==> src/rtl/button_conditioner.sv <==
// button_conditioner: 2-FF synchroniser, debounce counter and press-pulse generator for one button.
// Define BUTTON_AUTO_REPEAT_EN to add the hold-to-repeat FSM (DELAY/REPEAT, cnt_rp, held_o).
module button_conditioner #(
  parameter int unsigned DEBOUNCE_CYCLES     = 1_000_000,
  parameter int unsigned REPEAT_DELAY_CYCLES = 50_000_000,
  parameter int unsigned REPEAT_RATE_CYCLES  = 20_000_000
) (
  input  logic clk_i,
  input  logic rst_i,
  input  logic button_i,
  output logic level_o,
  output logic pulse_o,
  output logic held_o
);

  localparam int unsigned DB_W = $clog2(DEBOUNCE_CYCLES);
  localparam logic [DB_W-1:0] DB_TC = DB_W'(DEBOUNCE_CYCLES - 1);

  if (DEBOUNCE_CYCLES < 2 || REPEAT_DELAY_CYCLES < 2 || REPEAT_RATE_CYCLES < 2) begin : g_param_check
    $error("button_conditioner: all cycle parameters must be >= 2");
  end

  logic            s1_q, s2_q;
  logic            level_q, level_d;
  logic [DB_W-1:0] cnt_db_q, cnt_db_d;
  logic            rise, fall;

  always_ff @(posedge clk_i or posedge rst_i) begin
    if (rst_i) begin
      s1_q     <= 1'b0;
      s2_q     <= 1'b0;
      level_q  <= 1'b0;
      cnt_db_q <= '0;
    end else begin
      s1_q     <= button_i;
      s2_q     <= s1_q;
      level_q  <= level_d;
      cnt_db_q <= cnt_db_d;
    end
  end

  // Any cycle where the synchronised input agrees with level_q restarts the count.
  always_comb begin
    level_d  = level_q;
    cnt_db_d = '0;
    if (s2_q != level_q) begin
      if (cnt_db_q == DB_TC) begin
        level_d = s2_q;
      end else begin
        cnt_db_d = cnt_db_q + 1'b1;
      end
    end
  end

  assign rise    = level_d & ~level_q;
  assign fall    = ~level_d & level_q;
  assign level_o = level_q;

`ifdef BUTTON_AUTO_REPEAT_EN
  localparam int unsigned RP_MAX = (REPEAT_DELAY_CYCLES > REPEAT_RATE_CYCLES) ?
                                   REPEAT_DELAY_CYCLES : REPEAT_RATE_CYCLES;
  localparam int unsigned RP_W = $clog2(RP_MAX);
  localparam logic [RP_W-1:0] DELAY_TC = RP_W'(REPEAT_DELAY_CYCLES - 1);
  localparam logic [RP_W-1:0] RATE_TC  = RP_W'(REPEAT_RATE_CYCLES - 1);

  typedef enum logic [1:0] {IDLE, DELAY, REPEAT} state_t;

  state_t          state_q, state_d;
  logic [RP_W-1:0] cnt_rp_q, cnt_rp_d;
  logic            tick;
  logic            pulse_q, pulse_d;
  logic            held_q, held_d;

  always_ff @(posedge clk_i or posedge rst_i) begin
    if (rst_i) begin
      state_q  <= IDLE;
      cnt_rp_q <= '0;
      pulse_q  <= 1'b0;
      held_q   <= 1'b0;
    end else begin
      state_q  <= state_d;
      cnt_rp_q <= cnt_rp_d;
      pulse_q  <= pulse_d;
      held_q   <= held_d;
    end
  end

  always_comb begin
    state_d  = state_q;
    cnt_rp_d = '0;
    tick     = 1'b0;
    case (state_q)
      IDLE: begin
        if (rise) state_d = DELAY;
      end
      DELAY: begin
        if (cnt_rp_q == DELAY_TC) begin
          tick    = 1'b1;
          state_d = REPEAT;
        end else begin
          cnt_rp_d = cnt_rp_q + 1'b1;
        end
      end
      REPEAT: begin
        if (cnt_rp_q == RATE_TC) begin
          tick = 1'b1;
        end else begin
          cnt_rp_d = cnt_rp_q + 1'b1;
        end
      end
      default: state_d = IDLE;
    endcase
    if (fall) begin
      state_d  = IDLE;
      cnt_rp_d = '0;
    end
  end

  // A release landing on a repeat tick suppresses that tick.
  always_comb begin
    pulse_d = rise | (tick & ~fall);
    held_d  = held_q;
    if (state_q == DELAY && tick) held_d = 1'b1;
    if (fall) held_d = 1'b0;
  end

  assign pulse_o = pulse_q;
  assign held_o  = held_q;
`else
  typedef enum logic {IDLE, PRESSED} state_t;

  state_t state_q, state_d;
  logic   pulse_q, pulse_d;

  always_ff @(posedge clk_i or posedge rst_i) begin
    if (rst_i) begin
      state_q <= IDLE;
      pulse_q <= 1'b0;
    end else begin
      state_q <= state_d;
      pulse_q <= pulse_d;
    end
  end

  always_comb begin
    state_d = state_q;
    if (state_q == IDLE && rise) state_d = PRESSED;
    if (fall) state_d = IDLE;
  end

  always_comb begin
    pulse_d = (state_q == IDLE) & rise;
  end

  assign pulse_o = pulse_q;
  assign held_o  = 1'b0;
`endif

endmodule

==> config.mk <==
export PLATFORM = ihp-sg13g2
export DESIGN_NAME = button_conditioner
export DESIGN_NICKNAME = d
export VERILOG_FILES = /design/src/rtl/button_conditioner.sv
export SDC_FILE = /design/constraint.sdc
export NUM_CORES = 1
export LEC_CHECK = 0
export ABC_AREA = 1
export BUFFER_PORTS_ARGS = -buffer_cell sg13g2_buf_2
export CAP_MARGIN = 0
export CORE_MARGIN = 20
export CORE_UTILIZATION = 35
export DETAILED_ROUTE_END_ITERATION = 16
export PLACE_DENSITY = 0.6
export SKIP_CTS_REPAIR_TIMING = 1
export SLEW_MARGIN = 20
export SYNTH_ARGS = -nofsm -noshare
export SYNTH_HDL_FRONTEND = slang
export SYNTH_SLANG_ARGS = --single-unit
==> constraint.sdc <==
create_clock -name clk_i -period 2.61 [get_ports clk_i]
set_input_delay 0.3915 -clock clk_i [delete_from_list [all_inputs] [get_ports clk_i]]
set_output_delay 0.3915 -clock clk_i [all_outputs]
set_load 0.01 [all_outputs]
; ---- Word level (Yosys, flattened, before mapping)
; Index checks and enable logic that the tools add are counted.
[totals]
out_inout_bits = 3
reg_bits = 25
elab_cells = 23
[op_classes]
bitwise_logic = 6
n_addsub = 1
n_mux = 6
n_reduce_logical = 2
eq_ne = 2
[op_table]
columns = cell, count
row1 = two-way mux 20 bit, 2
row2 = adder 20 x 1 -> 20 bit (second input constant), 1
row3 = == test 20 bit (second input constant), 1
row4 = two-way mux 1 bit, 4
row5 = AND 1 bit, 3
row6 = NOT 1 bit, 3
row7 = nonzero test 2 bit, 1
row8 = logical AND 1 bit, 1
row9 = inequality test 1 bit, 1

; ---- Depth between registers and ports, before layout
; Gate-level depths: netlist (run 1).
[depth]
ltp_word = 7
mapped_depth = 11
ltp_nobuf = 11

; ---- Least setup slack after synthesis (run 1)
; OpenSTA, ideal clock, no wires.
[synth_timing]
kind = reg-to-reg
startpoint = register cnt_db_q[0]
endpoint = register cnt_db_q[19]
slack_ns = 1.061
arrival_time_ns = 1.430
path_stages_with_launch = 12
required_ns = 2.491
setup_ns = 0.119
period_less_slack_ns = 1.549
cell_sequence = dfrbpq_1 -> nand2_2 -> nor3_2 -> nand4_1 -> nor3_2 -> nand3_1 -> nor3_2 -> nand3_1 -> nor3_2 -> nand2_2 -> nand2b_2 -> nor2b_2
[synth_between]
elab_chain_cells = 3
word_cells_on_any_way = 4
classes_between = add/sub (1) / eq/ne (1) / mux (2)
[synth_rtl]
columns = item, line_no
row1 = start: declaration, 25  ; logic [DB_W-1:0] cnt_db_q, cnt_db_d;
row2 = start signal: assignment, 38  ; cnt_db_q <= cnt_db_d;
row3 = adder 20 x 1 -> 20 bit / == test 20 bit (equally long branches), "50, 47"
row4 = two-way mux 20 bit *, 47  ; if (cnt_db_q == DB_TC) begin
row5 = two-way mux 20 bit *, 46  ; if (s2_q != level_q) begin
row6 = via cnt_db_d[19], 25
; Mark *: on every way through the listed nets, which the timed path passes. The rest lies on a longest branch.
; A chain may end at the register's enable or synchronous reset.

; ---- Worst setup path in the final report (run 1)
; Ends and elaborated chain as after synthesis.

==> results of run 1 <==
==> layout by cell type, fill, tap and decap left out <==
master and instances:
nand2b_2 1, buf_4 5, nand2_2 2, inv_1 23
nor2_2 1, a21oi_1 1, a22oi_1 1, nor2b_2 1
nor2b_1 1, tielo 1, nand2_1 7, xnor2_1 1
o21ai_1 2, nor3_1 16, buf_2 4, nand4_1 2
nor2_1 25, or4_1 1, nand3_1 5, and2_1 1
nor3_2 4, dfrbpq_1 25, buf_1 4, nor4_1 1
==> logic make-up (layout without fill, tap and decap cells) <==
kind of cell / count (synthesis) / count (layout) / share of synthesized area [%]
DFF: 25 / 25 / 60.6
AOI/OAI and AO/OA: 4 / 4 / 1.88
xor gates and xnor gates: 1 / 1 / 0.718
buffers and inverters: 22 / 36 / 6.10
and+or+nand+nor: 68 / 68 / 30.3
other: 1 / 1 / 0.359
==> registers in the layout (all words and copies together), names as in the netlist <==
register	flops
state_q	1
level_o	1
s1_q	1
cnt_db_q	20
pulse_o	1
s2_q	1
==> cell type report <==
type / count / share of cell area, %
clock inverters: 3 / 0.756
flip-flops and latches: 25 / 56.7
tie cells: 1 / 0.336
clock buffers: 5 / 3.36
multi-input cells: 73 / 30.8
repair buffers: 8 / 3.02
inverters: 20 / 5.04
==> per-layer routing <==
metal / share of wire [%] / GRT usage [%] / routed length [um] / vias to the layer above
Metal5: 0 / 0 / 0 / -
Metal4: 1.6 / 0 / 41 / 0
Metal3: 47 / 5.25 / 1210 / 6
Metal2: 51 / 6.73 / 1300 / 322
Metal1: - / - / - / 433
==> per-stage QoR <==
step	cells	area [um2]	setup WS, ns
after floorplan	121	2020	1.06
after global placement	127	2070	0.896
after detailed placement	127	2070	0.827
after CTS	135	2160	0.802
after global routing	135	2160	0.636
final	135	2160	0.819
==> how the worst min path moves through the flow <==
stage | start | end | slack (ns) | depth (start not counted)
after CTS | s1_q | s2_q | 0.20 | 0
after detailed placement | s1_q | s2_q | 0.19 | 0
after global routing | s1_q | s2_q | 0.21 | 0
final | s1_q | s2_q | 0.20 | 0
after floorplan | s1_q | s2_q | 0.18 | 0
after global placement | s1_q | s2_q | 0.18 | 0
==> power by group <==
part           internal [uW]  switching [uW]  total [uW]
clock                   74.3            85.1         160
sequential               520            1.81         521
combinational           3.42            10.2        13.6
==> qor.csv, run 1 <==
stage,metric,value,unit
logic_synthesis,Synth area leader,dfrbpq_1,
pwr,overall power,695,uW
final_layout,ratio of cells with drive above 1 in the final layout,13.3,%
setup_path,Worst Path Max Fanout,4,
setup_path,"delay-heaviest family, CP",simple AND/OR/NAND/NOR gates,
setup_path,Setup crit start,cnt_db_q[0],
timing,fin crit share,68.6,%
setup_path,r2r startpoint,cnt_db_q[0],
pwr,Power Dens Cells,321,nW/um2
run,number of max-cap violations,0,
floorplan,Die ar.,13500,um2
timing,Max Fclk,558,MHz
floorplan,Core ar.,5410,um2
timing,clock skew,0.00396,ns
final_layout,n_diodes,0,
timing,post-layout min period,1.79,ns
setup_path,R2R Path End,cnt_db_q[19],
floorplan,die span in x,116,um
logic_synthesis,largest cells by area after synthesis,"dfrbpq_1 (61%), nor2_1 (9.0%), nor3_1 (7.2%), inv_1 (5.4%), nor3_2 (3.2%)",
clocking,worst-skew pair later-pin latency,0.20,ns
pwr,Max VDD drop,0.746,mV
final_layout,fillcell total,340,
logic_synthesis,sequential fraction of the synthesis area,60.6,%
detailed_routing,drt initial violations,36,
timing,RSZ-0062 raised after global routing,no,
setup_path,Startpoint Class,flop,
setup_path,CP Data Arrival Time,1.87,ns
logic_synthesis,cell count after synthesis,121,
setup_path,CP cell instances,nand2_2 -> nor3_2 -> nand4_1 -> nor3_2 -> nand3_1 -> nor3_2 -> nand3_1 -> nor3_2 -> nand2_2 -> nand2b_2 -> nor2b_2,
clocking,CTS tree,done,
logic_synthesis,share of the synthesized area in the top cell type,60.6,%
timing,Worst Max-Slew Pin Slew,0.302,ns
floorplan,row cnt,19,
timing,Finish-stage setup viols,0,
floorplan,Initial Utilization,37.3,%
clocking,clk slew on worst S/H paths,0.05,ns
logic_synthesis,Yosys cell types,22,
min_path,HP Class,flop to flop,
floorplan,die height,116,um
detailed_routing,Vias/cell,5.64,
floorplan,TAP cells,0,
pwr,LEAKAGE,0.210,uW
clocking,TritonCTS buffer count,5,
global_route,largest net degree at the start of global routing,9,
logic_synthesis,Synth warnings,1,
detailed_routing,Routed WL per cell,19.0,um
global_route,vias in the first global route,828,
timing,"Slew Viols, Final",0,
timing,Max-Slew Margin vs Limit,88.0,%
global_route,initial antenna violation count,0,
setup_path,critical path class,flop to flop,
setup_path,CP max-delay cell,nand4_1,
clocking,Clock Tree Root,buf_4,
global_route,first-pass GRT wire length,4440,um
final_layout,final net count,137,
detailed_routing,Vias,761,
clocking,clk sinks,25,
global_route,gr usage total,2.96,%
logic_synthesis,dominant synthesized flop cell,dfrbpq_1,
setup_path,crit path to,cnt_db_q[19],
setup_path,Critical Path RT,2.69,ns
detailed_routing,DR pass1 iterations,4,
clocking,CTS max path bufs,2,
global_route,grt ovf,0,
final_layout,Reg area,1220,um2
placement,post-DP HPWL,1910,um
setup_path,R2R cell count,11,
final_layout,fin util,39.9,%
placement,IO buf count,4,
setup_path,Crit path top cell by count,nor3_2,
final_layout,area occupied by multi-input gates,666,um2
detailed_routing,drc violations,0,
setup_path,Crit path depth,11,
setup_path,CP Capture Type,flop,
logic_synthesis,Post-Syn Area,2020,um2
final_layout,P&R area growth vs syn,6.91,%
logic_synthesis,"top cells by count, synth","dfrbpq_1 (25), nor2_1 (25), inv_1 (20)",
logic_synthesis,syn_area_per_cell,16.7,um2
timing,max-fanout violation count,0,
timing,final hold vios,0,
timing,hold_ws,0.201,ns
setup_path,crit-path max cell delay,0.22,ns
detailed_routing,total detailed-routing wirelength,2560,um
status,status,finished clean,
timing,Sum Neg Setup Slack,0,ns
placement,placer congestion estimate,0.477,
logic_synthesis,Synth Register Bits,25,
setup_path,flop2flop setup slack,0.82,ns
floorplan,boundary pin count,6,
clocking,H-tree depth,2,
detailed_routing,antenna-violating nets left,0,
setup_path,worst path bufs/invs,0,
logic_synthesis,Syn Nets,124,
Note: power is estimated with default switching activity, not from simulation.
==> run 2, diff against run 1 <==
- PLACE_DENSITY: 0.6 -> 0.62
- clock period: 2.61 -> 1.51 ns (I/O delays scaled with it)
==> qor.csv, run 2 (synthesis gave the netlist of run 1 again) <==
stage,metric,value,unit
detailed_routing,drc violations,0,
final_layout,fillcell total,340,
floorplan,Die ar.,13500,um2
pwr,Max VDD drop,1.23,mV
detailed_routing,antenna-violating nets left,0,
setup_path,Worst Path Max Fanout,3,
setup_path,Critical Path RT,1.58,ns
global_route,grt ovf,0,
clocking,clk sinks,25,
min_path,HP Class,input pin to flop,
global_route,vias in the first global route,839,
placement,IO buf count,4,
setup_path,CP Capture Type,flop,
global_route,largest net degree at the start of global routing,9,
timing,Max-Slew Margin vs Limit,87.3,%
timing,Sum Neg Setup Slack,-0.000287,ns
global_route,GR Util Metal4,0,%
floorplan,TAP cells,0,
timing,max-fanout violation count,0,
final_layout,final cell count without fillers,147,
floorplan,Initial Utilization,37.3,%
final_layout,area occupied by multi-input gates,666,um2
detailed_routing,total detailed-routing wirelength,2710,um
final_layout,final net count,149,
final_layout,most common library cell in the layout ignoring fill and taps,nor2_1,
global_route,global route hottest layer,Metal2,
timing,Finish-stage setup viols,1,
clocking,CTS tree,done,
pwr,Power Dens Cells,533,nW/um2
min_path,hold path depth,1,
detailed_routing,Vias/cell,5.51,
setup_path,R2R cell count,12,
final_layout,Largest register FFs,20,
final_layout,fin util,41.7,%
timing,post-layout min period,1.51,ns
final_layout,P&R area growth vs syn,11.7,%
clocking,worst-skew pair later-pin latency,0.19,ns
floorplan,Core ar.,5410,um2
clocking,TritonCTS buffer count,5,
floorplan,die span in x,116,um
timing,RSZ-0062 raised after global routing,yes,
final_layout,ratio of cells with drive above 1 in the final layout,15.6,%
timing,final hold vios,0,
final_layout,Largest Register,cnt_db_q,
setup_path,Startpoint Class,flop,
global_route,routing usage on Metal3,4.86,%
timing,Worst Max-Slew Pin Slew,0.318,ns
timing,clock skew,0.00339,ns
clocking,Clock Tree Root,buf_4,
global_route,initial antenna violation count,0,
timing,Max Fclk,662,MHz
placement,placer congestion estimate,0.477,
detailed_routing,Routed WL per cell,18.4,um
timing,"Slew Viols, Final",0,
clocking,clk slew on worst S/H paths,0.05,ns
floorplan,row cnt,19,
placement,post-DP HPWL,1990,um
setup_path,CP Data Arrival Time,1.58,ns
detailed_routing,drt initial violations,30,
run,number of max-cap violations,0,
final_layout,n_diodes,0,
timing,Worst Slack Setup Final,-0.000287,ns
placement,DP Cell Count,133,
pwr,LEAKAGE,0.204,uW
setup_path,critical path class,flop to flop,
global_route,Metal2 usage,7.64,%
status,status,"finished, violations left",
global_route,gr usage total,3.04,%
detailed_routing,DR pass1 iterations,3,
timing,fin crit share,100,%
clocking,H-tree depth,2,
floorplan,boundary pin count,6,
status,failing checks,negative setup slack,
floorplan,die height,116,um
global_route,first-pass GRT wire length,4620,um
detailed_routing,Vias,810,
clocking,CTS max path bufs,2,
final_layout,most frequent cells in the layout,"nor2_1 (25), inv_1 (22), dfrbpq_1 (22), nor3_1 (16), buf_1 (15)",
final_layout,Reg area,1230,um2
==> run 2: changes by cell type in the layout (fill, tap and decap cells not counted) <==
cell      change
inv_2         +1
buf_1        +11
dfrbpq_1      -3
buf_2         +1
dfrbpq_2      +3
inv_1         -1
==> run 2: final timing paths <==
| kind | from | endpoint | slack [ns] |
|---|---|---|---|
| min reg2reg | s1_q | s2_q | 0.20 |
| max in group asynchronous | rst_i | cnt_db_q[2] | 0.87 |
| max reg2reg | cnt_db_q[1] | cnt_db_q[17] | -0.0003 |
| min | button_i | s1_q | 0.11 |
| min in group asynchronous | rst_i | cnt_db_q[8] | 0.34 |
| max | cnt_db_q[1] | cnt_db_q[17] | -0.0003 |
==> run 2: critical path, cell delays in order (launching register included) <==
cell      delay [ns]
dfrbpq_2        0.20
nand2_2         0.07
nor3_2          0.08
nand4_1         0.15
nor3_2          0.11
nand3_1         0.14
nor3_2          0.10
nand3_1         0.12
buf_2           0.11
nor2_2          0.08
and2_1          0.12
nor2_1          0.04
nor3_1          0.07
==> run 2: power breakdown <==
group	switching [uW]	internal (uW)
logic	18.7	7.31
registers	3.24	900
clock network	146	128
total	168	1040
==> run 2: per-layer routing <==
layer   routed length (um)  share of wire (%)  up-vias
Metal5                   0                  0        -
Metal4                  39                1.4        0
Metal3                1170                 43        9
Metal2                1500                 55      347
Metal1                   -                  -      454
==> run 2: stage by stage <==
| step | setup slack (ns) | area (um2) | hold WS, ns | total power (uW) |
|---|---|---|---|---|
| after floorplan | -0.0361 | 2020 | 0.184 | 930 |
| after global placement | 0.0757 | 2120 | 0.184 | 937 |
| after detailed placement | -0.0252 | 2120 | 0.186 | 939 |
| after CTS | -0.0180 | 2210 | 0.107 | 1210 |
| after global routing | -0.120 | 2260 | 0.0974 | 1240 |
| final | -0.000287 | 2260 | 0.114 | 1200 |
==> run 2: final cells by class <==
type                            instances  area share, %
Sequential cell                        25           54.5
Clock inverter                          3          0.723
Timing Repair Buffer                   20           6.83
Tie cell                                1          0.322
Multi-Input combinational cell         73           29.5
Clock buffer                            5           3.22
Inverter                               20           4.90
==> run 3, diff against run 2 <==
- PLACE_DENSITY: 0.62 -> 0.52
- TNS_END_PERCENT: not set -> 50
==> qor.csv, run 3 (synthesis gave the netlist of run 1 again) <==
stage,metric,value,unit
pwr,Net Sw Frac,13.4,%
pwr,Power Dens Cells,535,nW/um2
setup_path,flop2flop setup slack,0.02,ns
floorplan,Core ar.,5410,um2
setup_path,CP max-delay cell,dfrbpq_1,
floorplan,row cnt,19,
setup_path,R2R Path End,cnt_db_q[17],
pwr,LEAKAGE,0.205,uW
pwr,Net Sw Power,160,uW
status,status,finished clean,
min_path,Hold Startpoint,button_i,
final_layout,most common library cell in the layout ignoring fill and taps,nor2_1,
pwr,Max VDD drop,3.91,mV
clocking,CTS tree,done,
setup_path,CP Capture Type,flop,
final_layout,ratio of cells with drive above 1 in the final layout,14.6,%
detailed_routing,total detailed-routing wirelength,2690,um
clocking,worst-skew pair later-pin latency,0.19,ns
timing,Max-Slew Margin vs Limit,87.5,%
detailed_routing,Vias,803,
setup_path,r2r startpoint,cnt_db_q[1],
run,number of max-cap violations,0,
global_route,initial antenna violation count,0,
final_layout,Largest Register,cnt_db_q,
timing,Finish-stage setup viols,0,
floorplan,boundary pin count,6,
global_route,largest net degree at the start of global routing,9,
timing,clock skew,0.00398,ns
final_layout,most frequent cells in the layout,"nor2_1 (25), dfrbpq_1 (24), inv_1 (22), nor3_1 (16), buf_1 (12)",
setup_path,CP cell instances,nand2_2 -> nor3_2 -> nand4_1 -> nor3_2 -> nand3_1 -> nor3_2 -> nand3_1 -> buf_2 -> nor2_2 -> and2_1 -> nor2_1 -> nor3_1,
floorplan,TAP cells,0,
timing,Sum Neg Setup Slack,0,ns
floorplan,Die ar.,13500,um2
detailed_routing,drc violations,0,
clocking,H-tree depth,2,
timing,hold_ws,0.119,ns
final_layout,P&R area growth vs syn,10.4,%
timing,post-layout min period,1.49,ns
setup_path,CP Data Arrival Time,1.55,ns
floorplan,die span in x,116,um
detailed_routing,Vias/cell,5.58,
timing,max-fanout violation count,0,
pwr,Sequential Power Share,75.5,%
global_route,gr usage total,3.01,%
clocking,Clock Tree Root,buf_4,
clocking,clk sinks,25,
final_layout,final net count,146,
setup_path,Crit path depth,12,
timing,Max Fclk,672,MHz
setup_path,Startpoint Class,flop,
clocking,TritonCTS buffer count,5,
timing,final hold vios,0,
pwr,Power Internal,1030,uW
placement,IO buf count,4,
global_route,grt ovf,0,
setup_path,Critical Path RT,1.57,ns
setup_path,R2R cell count,12,
placement,placer congestion estimate,0.470,
final_layout,Largest register FFs,20,
floorplan,Initial Utilization,37.3,%
pwr,Clock power frac,22.4,%
timing,fin crit share,98.5,%
setup_path,"delay-heaviest family, CP",simple AND/OR/NAND/NOR gates,
global_route,vias in the first global route,808,
placement,post-DP HPWL,2060,um
timing,RSZ-0062 raised after global routing,yes,
final_layout,n_diodes,0,
clocking,CTS max path bufs,2,
detailed_routing,drt initial violations,10,
min_path,hold path depth,1,
setup_path,Worst Path Max Fanout,3,
timing,"Slew Viols, Final",0,
timing,Worst Max-Slew Pin Slew,0.314,ns
setup_path,worst path bufs/invs,1,
detailed_routing,DR pass1 iterations,3,
setup_path,critical path class,flop to flop,
setup_path,crit-path max cell delay,0.19,ns
min_path,HP Class,input pin to flop,
global_route,first-pass GRT wire length,4450,um
pwr,logic gate share of total power,2.1,%
min_path,Hold Crit Endpoint,s1_q,
detailed_routing,antenna-violating nets left,0,
floorplan,die height,116,um
setup_path,Crit path top cell by count,nor3_2,
clocking,clk slew on worst S/H paths,0.05,ns
detailed_routing,Routed WL per cell,18.7,um
[run 3: layout make-up]
type / instances / area (um2)
Fill cell: 340 / 3180
Sequential cell: 25 / 1230
Multi-Input combinational cell: 73 / 666
Timing Repair Buffer: 17 / 132
Inverter: 20 / 111
Clock buffer: 5 / 72.6
Clock inverter: 3 / 16.3
Tie cell: 1 / 7.26
[run 3: worst max-delay path by stage]
stage,start,endpoint,slack [ns]
floorplan,cnt_db_q[0],cnt_db_q[19],-0.04
global placement,cnt_db_q[1],cnt_db_q[17],0.05
detailed placement,cnt_db_q[0],cnt_db_q[17],0.0004
CTS,cnt_db_q[0],cnt_db_q[17],-0.01
global route,cnt_db_q[0],cnt_db_q[17],-0.1
finish,cnt_db_q[1],cnt_db_q[17],0.02
[run 3: power groups by stage]
stage               clock, uW  sequential [uW]  combinational, uW
global placement            0              913               24.4
CTS                       278              901               25.0
detailed placement          0              914               24.9
floorplan                   0              913               16.1
finish                    267              902               25.4
global route              303              901               28.8
[run 3: through the flow]
step,area (um2),setup slack (ns),util (%),std cells,power [uW]
4_1_cts,2200,-0.0110,40.7,141,1200
3_5_place_dp,2120,0.000360,39.1,133,939
6_report,2230,0.0228,41.2,144,1190
3_3_place_gp,2120,0.0509,39.1,133,938
2_1_floorplan,2020,-0.0393,-,121,929
5_1_grt,2230,-0.0998,41.2,144,1230
[run 3: per-layer routing]
layer | global-route usage, % | up-vias | wire length [um]
Metal5 | 0 | - | 0
Metal2 | 6.97 | 349 | 1430
Metal1 | - | 452 | -
Metal3 | 5.25 | 2 | 1250
Metal4 | 0 | 0 | 15
[run 3: worst register-to-register path: stages, from the launching register on]
cell,delay [ns]
dfrbpq_1,0.19
nand2_2,0.07
nor3_2,0.09
nand4_1,0.15
nor3_2,0.11
nand3_1,0.13
nor3_2,0.10
nand3_1,0.12
buf_2,0.11
nor2_2,0.07
and2_1,0.11
nor2_1,0.04
nor3_1,0.07
